`src/rtl/vme_seq_pkg.sv`:
```
// vme_seq_pkg: shared op codes, FSM states and command word helpers for the VME command sequencer
package vme_seq_pkg;
  typedef enum logic [1:0] {
    OP_WRITE = 2'b00,
    OP_READ  = 2'b01,
    OP_WAIT  = 2'b10,
    OP_END   = 2'b11
  } op_e;
  localparam logic [2:0] S_IDLE   = 3'd0;
  localparam logic [2:0] S_FETCH  = 3'd1;
  localparam logic [2:0] S_DECODE = 3'd2;
  localparam logic [2:0] S_ISSUE  = 3'd3;
  localparam logic [2:0] S_RSP    = 3'd4;
  localparam logic [2:0] S_PAUSE  = 3'd5;
  localparam logic [2:0] S_DONE   = 3'd6;
  localparam int CMD_RD_BIT = 25;
  localparam int CMD_WR_BIT = 24;
  localparam int REC_TMO_OFS  = 2;
  localparam int REC_MISM_OFS = 1;
  localparam int REC_RD_OFS   = 0;
  function automatic logic [31:0] cmd_word(input logic rd, input logic [15:0] a);
    cmd_word = 32'(a);
    cmd_word[CMD_RD_BIT] = rd;
    cmd_word[CMD_WR_BIT] = ~rd;
  endfunction
endpackage

```
`src/rtl/vme_cmd_sequencer_if.sv`:
```
// vme_cmd_sequencer_if: internal VME command/data register handshake between sequencer and slave
interface vme_cmd_sequencer_if;
  logic        vme_cmd_rd;
  logic        vme_start;
  logic [31:0] vme_cmd_reg;
  logic [31:0] vme_dat_reg_in;
  logic [31:0] vme_dat_reg_out;
  logic        vme_dat_wr;
  modport master (
    input  vme_cmd_rd, vme_dat_reg_out, vme_dat_wr,
    output vme_start, vme_cmd_reg, vme_dat_reg_in
  );
  modport slave (
    output vme_cmd_rd, vme_dat_reg_out, vme_dat_wr,
    input  vme_start, vme_cmd_reg, vme_dat_reg_in
  );
endinterface

```
`src/rtl/vme_seq_result_fifo.sv`:
```
// vme_seq_result_fifo: synchronous first-word-fall-through result FIFO
module vme_seq_result_fifo #(
  parameter int WIDTH = 8,
  parameter int DEPTH = 16
) (
  input  logic             clk,
  input  logic             rst,
  input  logic             push,
  input  logic             pop,
  input  logic [WIDTH-1:0] din,
  output logic [WIDTH-1:0] dout,
  output logic             full,
  output logic             empty
);
  localparam int AW = $clog2(DEPTH);
  localparam int PW = AW + 1;
  logic [WIDTH-1:0] mem_q [DEPTH];
  logic [PW-1:0] wp_q, wp_d, rp_q, rp_d, count;
  logic do_push, do_pop;
  // pointer arithmetic; a push while full is accepted only alongside a pop
  always_comb begin
    count = wp_q - rp_q;
    full = count == PW'(DEPTH);
    empty = count == '0;
    do_pop = pop && !empty;
    do_push = push && (!full || do_pop);
    wp_d = wp_q + PW'(do_push);
    rp_d = rp_q + PW'(do_pop);
    dout = mem_q[rp_q[AW-1:0]];
  end
  // pointer registers
  always_ff @(posedge clk) begin
    if (rst) begin
      wp_q <= '0;
      rp_q <= '0;
    end else begin
      wp_q <= wp_d;
      rp_q <= rp_d;
    end
  end
  // storage, never reset
  always_ff @(posedge clk) begin
    if (do_push) mem_q[wp_q[AW-1:0]] <= din;
  end
endmodule

```
`src/rtl/vme_cmd_sequencer.sv`:
```
// vme_cmd_sequencer: replays a preloaded VME command list and logs checked results into a FIFO
module vme_cmd_sequencer
  import vme_seq_pkg::*;
#(
  parameter int          DATA_W    = 16,
  parameter int          DEPTH     = 64,
  parameter int          RES_DEPTH = 16,
  parameter int          TIMEOUT   = 1024,
  parameter logic [31:0] CMD_MASK  = 32'h00a80000
) (
  input  logic                       clk,
  input  logic                       rst,
  input  logic                       load_en,
  input  logic [$clog2(DEPTH)-1:0]   load_addr,
  input  logic [17+2*DATA_W:0]       load_data,
  input  logic                       start,
  input  logic                       abort,
  input  logic                       loop_mode,
  output logic                       busy,
  output logic                       done,
  output logic [15:0]                err_cnt,
  vme_cmd_sequencer_if.master        bus,
  input  logic                       res_rd,
  output logic                       res_valid,
  output logic [18+DATA_W:0]         res_data
);
  localparam int AW = $clog2(DEPTH);
  localparam int EW = 18 + 2 * DATA_W;
  localparam int RW = 19 + DATA_W;
  localparam int TW = $clog2(TIMEOUT + 1);
  localparam int CW = TW > DATA_W ? TW : DATA_W;
  logic [EW-1:0] list_q [DEPTH];
  logic [EW-1:0] ent_q;
  logic [2:0] state_q, state_d;
  logic [AW-1:0] ptr_q, ptr_d;
  logic [CW-1:0] cnt_q, cnt_d;
  logic [15:0] err_q, err_d;
  logic start_q, start_d;
  logic [31:0] cmd_q, cmd_d, dat_q, dat_d;
  op_e e_op;
  logic [15:0] e_addr;
  logic [DATA_W-1:0] e_data, e_mask, rd;
  logic is_read, mism, tmo, resp, err_inc, full, empty;
  logic [RW-1:0] rec;
  // entry decode, read check and result record; write records carry the written data
  always_comb begin
    e_op = op_e'(ent_q[EW-1 -: 2]);
    e_addr = ent_q[2*DATA_W +: 16];
    e_data = ent_q[DATA_W +: DATA_W];
    e_mask = ent_q[0 +: DATA_W];
    is_read = e_op == OP_READ;
    rd = bus.vme_dat_reg_out[DATA_W-1:0];
    mism = is_read && |((rd ^ e_data) & e_mask);
    tmo = cnt_q == CW'(TIMEOUT);
    resp = state_q == S_RSP && (bus.vme_dat_wr || tmo);
    err_inc = resp && (!bus.vme_dat_wr || mism);
    rec = bus.vme_dat_wr ? {1'b0, mism, is_read, e_addr, is_read ? rd : e_data}
                         : {1'b1, 1'b0, is_read, e_addr, {DATA_W{1'b0}}};
  end
  // sequencer FSM; command strobe and registers default back to their idle values every cycle
  always_comb begin
    state_d = state_q;
    ptr_d = ptr_q;
    cnt_d = cnt_q;
    err_d = err_inc && err_q != 16'hFFFF ? err_q + 16'd1 : err_q;
    start_d = 1'b0;
    cmd_d = CMD_MASK;
    dat_d = '0;
    case (state_q)
      S_IDLE: if (start && !abort) begin
        state_d = S_FETCH;
        ptr_d = '0;
        err_d = '0;
      end
      S_FETCH: state_d = abort ? S_IDLE : S_DECODE;
      S_DECODE: if (abort) state_d = S_IDLE;
      else case (e_op)
        OP_WRITE, OP_READ: state_d = S_ISSUE;
        OP_WAIT: begin
          state_d = e_data == '0 ? S_FETCH : S_PAUSE;
          ptr_d = e_data == '0 ? ptr_q + 1'b1 : ptr_q;
          cnt_d = CW'(e_data);
        end
        OP_END: state_d = S_DONE;
      endcase
      S_ISSUE: if (abort) state_d = S_IDLE;
      else if (bus.vme_cmd_rd && !full) begin
        state_d = S_RSP;
        start_d = 1'b1;
        cmd_d = cmd_word(is_read, e_addr) | CMD_MASK;
        dat_d = is_read ? '0 : 32'(e_data);
        cnt_d = '0;
      end
      S_RSP: if (resp) begin
        state_d = abort ? S_IDLE : S_FETCH;
        ptr_d = ptr_q + 1'b1;
      end else cnt_d = cnt_q + 1'b1;
      S_PAUSE: if (abort) state_d = S_IDLE;
      else if (cnt_q == CW'(1)) begin
        state_d = S_FETCH;
        ptr_d = ptr_q + 1'b1;
      end else cnt_d = cnt_q - 1'b1;
      S_DONE: begin
        state_d = !abort && loop_mode ? S_FETCH : S_IDLE;
        ptr_d = '0;
      end
      default: state_d = S_IDLE;
    endcase
  end
  // state and output registers
  always_ff @(posedge clk) begin
    if (rst) begin
      state_q <= S_IDLE;
      ptr_q <= '0;
      cnt_q <= '0;
      err_q <= '0;
      start_q <= 1'b0;
      cmd_q <= CMD_MASK;
      dat_q <= '0;
    end else begin
      state_q <= state_d;
      ptr_q <= ptr_d;
      cnt_q <= cnt_d;
      err_q <= err_d;
      start_q <= start_d;
      cmd_q <= cmd_d;
      dat_q <= dat_d;
    end
  end
  // command list RAM, loadable only while idle, read continuously at the pointer
  always_ff @(posedge clk) begin
    if (load_en && !busy) list_q[load_addr] <= load_data;
    ent_q <= list_q[ptr_q];
  end
  vme_seq_result_fifo #(.WIDTH(RW), .DEPTH(RES_DEPTH)) u_fifo (
    .clk   (clk),
    .rst   (rst),
    .push  (resp),
    .pop   (res_rd),
    .din   (rec),
    .dout  (res_data),
    .full  (full),
    .empty (empty)
  );
  assign busy = state_q != S_IDLE;
  assign done = state_q == S_DONE;
  assign err_cnt = err_q;
  assign res_valid = !empty;
  assign bus.vme_start = start_q;
  assign bus.vme_cmd_reg = cmd_q;
  assign bus.vme_dat_reg_in = dat_q;
endmodule
```
`src/flat_wrapper.sv`:
```
// flat-port wrapper written by rule: the top's interface ports become plain ports
module vme_cmd_sequencer_flat import vme_seq_pkg::*;
#(
  parameter int          DATA_W    = 16,
  parameter int          DEPTH     = 64,
  parameter int          RES_DEPTH = 16,
  parameter int          TIMEOUT   = 1024,
  parameter logic [31:0] CMD_MASK  = 32'h00a80000
)
  (clk, rst, load_en, load_addr, load_data, start, abort, loop_mode, busy, done, err_cnt, res_rd, res_valid, res_data, bus_vme_cmd_rd, bus_vme_dat_reg_out, bus_vme_dat_wr, bus_vme_start, bus_vme_cmd_reg, bus_vme_dat_reg_in);
  vme_cmd_sequencer_if bus_i ();
  input  logic clk;
  input  logic rst;
  input  logic load_en;
  input  logic [$clog2(DEPTH)-1:0] load_addr;
  input  logic [17+2*DATA_W:0] load_data;
  input  logic start;
  input  logic abort;
  input  logic loop_mode;
  output logic busy;
  output logic done;
  output logic [15:0] err_cnt;
  input  logic res_rd;
  output logic res_valid;
  output logic [18+DATA_W:0] res_data;
  input wire logic [$bits(bus_i.vme_cmd_rd)-1:0] bus_vme_cmd_rd;
  input wire logic [$bits(bus_i.vme_dat_reg_out)-1:0] bus_vme_dat_reg_out;
  input wire logic [$bits(bus_i.vme_dat_wr)-1:0] bus_vme_dat_wr;
  output wire logic [$bits(bus_i.vme_start)-1:0] bus_vme_start;
  output wire logic [$bits(bus_i.vme_cmd_reg)-1:0] bus_vme_cmd_reg;
  output wire logic [$bits(bus_i.vme_dat_reg_in)-1:0] bus_vme_dat_reg_in;
  assign bus_i.vme_cmd_rd = bus_vme_cmd_rd;
  assign bus_i.vme_dat_reg_out = bus_vme_dat_reg_out;
  assign bus_i.vme_dat_wr = bus_vme_dat_wr;
  assign bus_vme_start = bus_i.vme_start;
  assign bus_vme_cmd_reg = bus_i.vme_cmd_reg;
  assign bus_vme_dat_reg_in = bus_i.vme_dat_reg_in;
  vme_cmd_sequencer #(.DATA_W(DATA_W), .DEPTH(DEPTH), .RES_DEPTH(RES_DEPTH), .TIMEOUT(TIMEOUT), .CMD_MASK(CMD_MASK)) u_core (.clk(clk), .rst(rst), .load_en(load_en), .load_addr(load_addr), .load_data(load_data), .start(start), .abort(abort), .loop_mode(loop_mode), .busy(busy), .done(done), .err_cnt(err_cnt), .bus(bus_i), .res_rd(res_rd), .res_valid(res_valid), .res_data(res_data));
endmodule
```
`config.mk`:
```
export PLATFORM = asap7
export DESIGN_NAME = vme_cmd_sequencer_flat
export DESIGN_NICKNAME = d
export VERILOG_FILES = /design/src/rtl/vme_seq_pkg.sv /design/src/rtl/vme_cmd_sequencer_if.sv /design/src/rtl/vme_seq_result_fifo.sv /design/src/rtl/vme_cmd_sequencer.sv /design/src/flat_wrapper.sv
export SDC_FILE = /design/constraint.sdc
export NUM_CORES = 2
export LEC_CHECK = 0
export BUFFER_PORTS_ARGS = -buffer_cell BUFx2_ASAP7_75t_R
export CORE_ASPECT_RATIO = 1.75
export CORE_MARGIN = 1
export CORE_UTILIZATION = 55
export CORNER = BC
export DETAILED_ROUTE_END_ITERATION = 6
export HOLD_SLACK_MARGIN = 2.0
export PLACE_DENSITY = 0.73
export REMOVE_ABC_BUFFERS = 1
export SYNTH_ARGS = -nofsm -noshare
export SYNTH_HDL_FRONTEND = slang
export SYNTH_SLANG_ARGS = --single-unit
```
`constraint.sdc`:
```
# times in ps, capacitances in fF
create_clock -name clk -period 490 [get_ports clk]
set_input_delay 24.5 -clock clk [delete_from_list [all_inputs] [get_ports clk]]
set_output_delay 24.5 -clock clk [all_outputs]
set_load 2 [all_outputs]
```
==> flow_metrics.tcl <==
set metrics [dict create \
    final_nets 21200 \
    portBuffers 169 \
    seq_area_frac_synth_pct 42.9 \
    die_h_um 93.7 \
    post-synth-top-count-cell "DFFHQNx1" \
    grt_pass1_wl_um 97100 \
    cts_tree "done" \
    wl_m3_um 36100 \
    clk_path_buf_depth 4 \
    core_area_mm2 0.00479 \
    n_fill_cell 24500 \
    finalWorstSetupSlack_ps -31.0 \
    dr_total_vias 185000 \
    drtAntennaViolNets 0 \
    clkTransAtPathRegs_ps 17 \
    wl_m4_um 7680 \
    worstMarginPinSlew_ps 373 \
    pre_cts_ws_ps 79.1 \
    pin_count 216 \
    drt-initial-drc-count 5088 \
    ys_warn_count 1 \
    regMostFlops "u_core.list_q" \
    hold_path.class "in -> reg" \
    maxSlewHeadroom_pct -16.7 \
    rows 339 \
    hpwl_um 41600 \
    mappedNetlistArea_mm2 0.00265 \
    antenna_cells 0 \
    critPathArrivalTime_ps 497 \
    first_pass_iters 6 \
    wl_per_cell_um 3.07 \
    grt-ovfl-total 0 \
    synth.largest_area_cell "DFFHQNx1" \
    cp.required_ps 466 \
    gp_congestion 0.606 \
    start_kind "flop" \
    drv_cap 0 \
    synth_top_flop_cell "DFFHQNx1" \
    worstSetupPathType "reg -> out" \
    placedCellCount 21300 \
    areaGrowthSynthToFinish_pct 3.70 \
    drt-m2-wl_um 22100 \
    synth-seq-cells 3896 \
    leakage_nw 1830 \
    clkSinkCount 3896 \
    finalClockSkew_ps 19.6 \
    finalHoldViolations 0 \
    finalNonFillerCells 22200 \
    max_clock_freq_mhz 1920 \
    rsz0062_at_grt "no" \
    cp_max_fo 128 \
    fin_crit_sh_pct 106 \
    synth_top_area_share_pct 42.9 \
    ys_top_cells_by_area "DFFHQNx1, AO21x1, NOR2x1, OA211x2, NAND2x1" \
    slew_viol_final 78 \
    grt_max_degree 129 \
    initial_utilization_pct 55.2 \
    synth.distinct_cells 41 \
    grt_pass1_vias 160000 \
    fin_util_pct 57.2 \
    wl_um 68200 \
    setup_viol 6 \
    fin_tns_setup_ps -141 \
    via_per_inst 8.34 \
    syn_inst 21600 \
    die_w_um 54.4 \
    status "complete, but fails checks" \
    synth_common_cells "DFFHQNx1, AO21x1, NOR2x1" \
    clock_latency_ps 133 \
    powerDensity_mw_per_mm2 12900 \
    endpoint_kind "primary output" \
    synthArstFlopShare_pct 0 \
    layout-drive-gt1-share_pct 19.7 \
    violations "slew limit, setup timing" \
    ir_drop_uv 5810 \
    synth.avg_cell_area_um2 0.123 \
    cts-root-buf "BUFx24" \
    cts_made_buffers 180 \
    largest_reg_flops 3200 \
    drc_errors 0 \
    timing.final.crit_period_ps 521 \
    grt_usage_pct 15.4 \
    h-tree-depth 4 \
    die_area_mm2 0.00510 \
]
## routing by layer
layer	global-route usage (%)	up-vias	part of all wire, %
M6	0	8	0.045
M3	35.1	11800	53
M4	2.68	998	11
M2	33.0	103000	32
M5	3.24	30	3.3
M7	0	-	0.0073
M1	-	69700	-
## placed cells by master (no fill, tap or decap), types with 240 or more instances in the layout
cell type and count:
AND3x1 732, AO21x1 3792, BUFx2 843, BUFx3 435, DFFHQNx1 3887, INVx1 1928
NAND2x1 1941, NOR2x1 3431, OA211x2 1835, OA21x2 240, OR3x1 1003
## critical path, stage by stage (launching register included)
cell      delay [ps]
DFFHQNx3          70
BUFx6f            29
OA211x2           74
OR3x1             21
OA211x2           26
AO21x1            17
BUFx2             17
## metrics by stage
step	power (mW)	hold slack, ps	area (µm²)
floorplan	27.1	19.2	2480
global placement	25.4	35.5	2600
detailed placement	25.5	35.9	2600
CTS	35.4	2.09	2740
global route	36.2	10.8	2740
finish	35.5	15.2	2740
## area by class of cell
class / count / area (µm²) / area share, %
Tie cell: 30 / 1.31 / 0.0478
Sequential cell: 3896 / 1140 / 41.4
Clock buffer: 286 / 96.2 / 3.51
Inverter: 1936 / 84.9 / 3.09
Multi-Input combinational cell: 13600 / 1270 / 46.2
Clock inverter: 28 / 3.24 / 0.118
Timing Repair Buffer: 1438 / 125 / 4.55
Tap cell: 1019 / 29.7 / 1.08
## power by group
group          internal, mW  switching [mW]  total, mW
clock network          5.86            4.24       10.1
registers              15.9            1.96       17.9
logic                  4.54            2.94       7.48
## final timing paths
kind                                                 start                         end  slack [ps]  depth (start not counted)
worst min-delay path                         load_data[32]       u_core.list_q[18][32]          15                          6
worst min register to register  u_core.u_fifo.mem_q[9][31]  u_core.u_fifo.mem_q[9][31]          36                          1
worst max register to register           u_core.state_q[0]       u_core.list_q[29][17]          32                         14
worst max-delay path                 u_core.u_fifo.rp_q[0]                res_data[11]         -31                          6
## logic make-up (layout without fill, tap and decap cells)
| family | Yosys count | in the layout | synth area share (%) |
|---|---|---|---|
| XOR/XNOR | 46 | 46 | 0.279 |
| AO/OA/AOI/OAI | 6169 | 6169 | 22.9 |
| flip-flops | 3896 | 3896 | 42.9 |
| buffers and inverters | 4087 | 3688 | 9.33 |
| AND/OR/NAND/NOR | 7390 | 7390 | 24.5 |
| other | 2 | 30 | 0.00331 |
## timing repair
| action | 4_1_cts | 5_1_grt |
|---|---|---|
| setup buffers | 1 | 0 |
| resized for setup | 3 | 0 |
| endpoints found under the hold margin | 3663 | 0 |
| pin swaps | 3 | 1 |
| setup endpoints to repair | 28 | 7 |
| hold buffers | 646 | 0 |
Note: power is estimated with default switching activity, not from simulation.
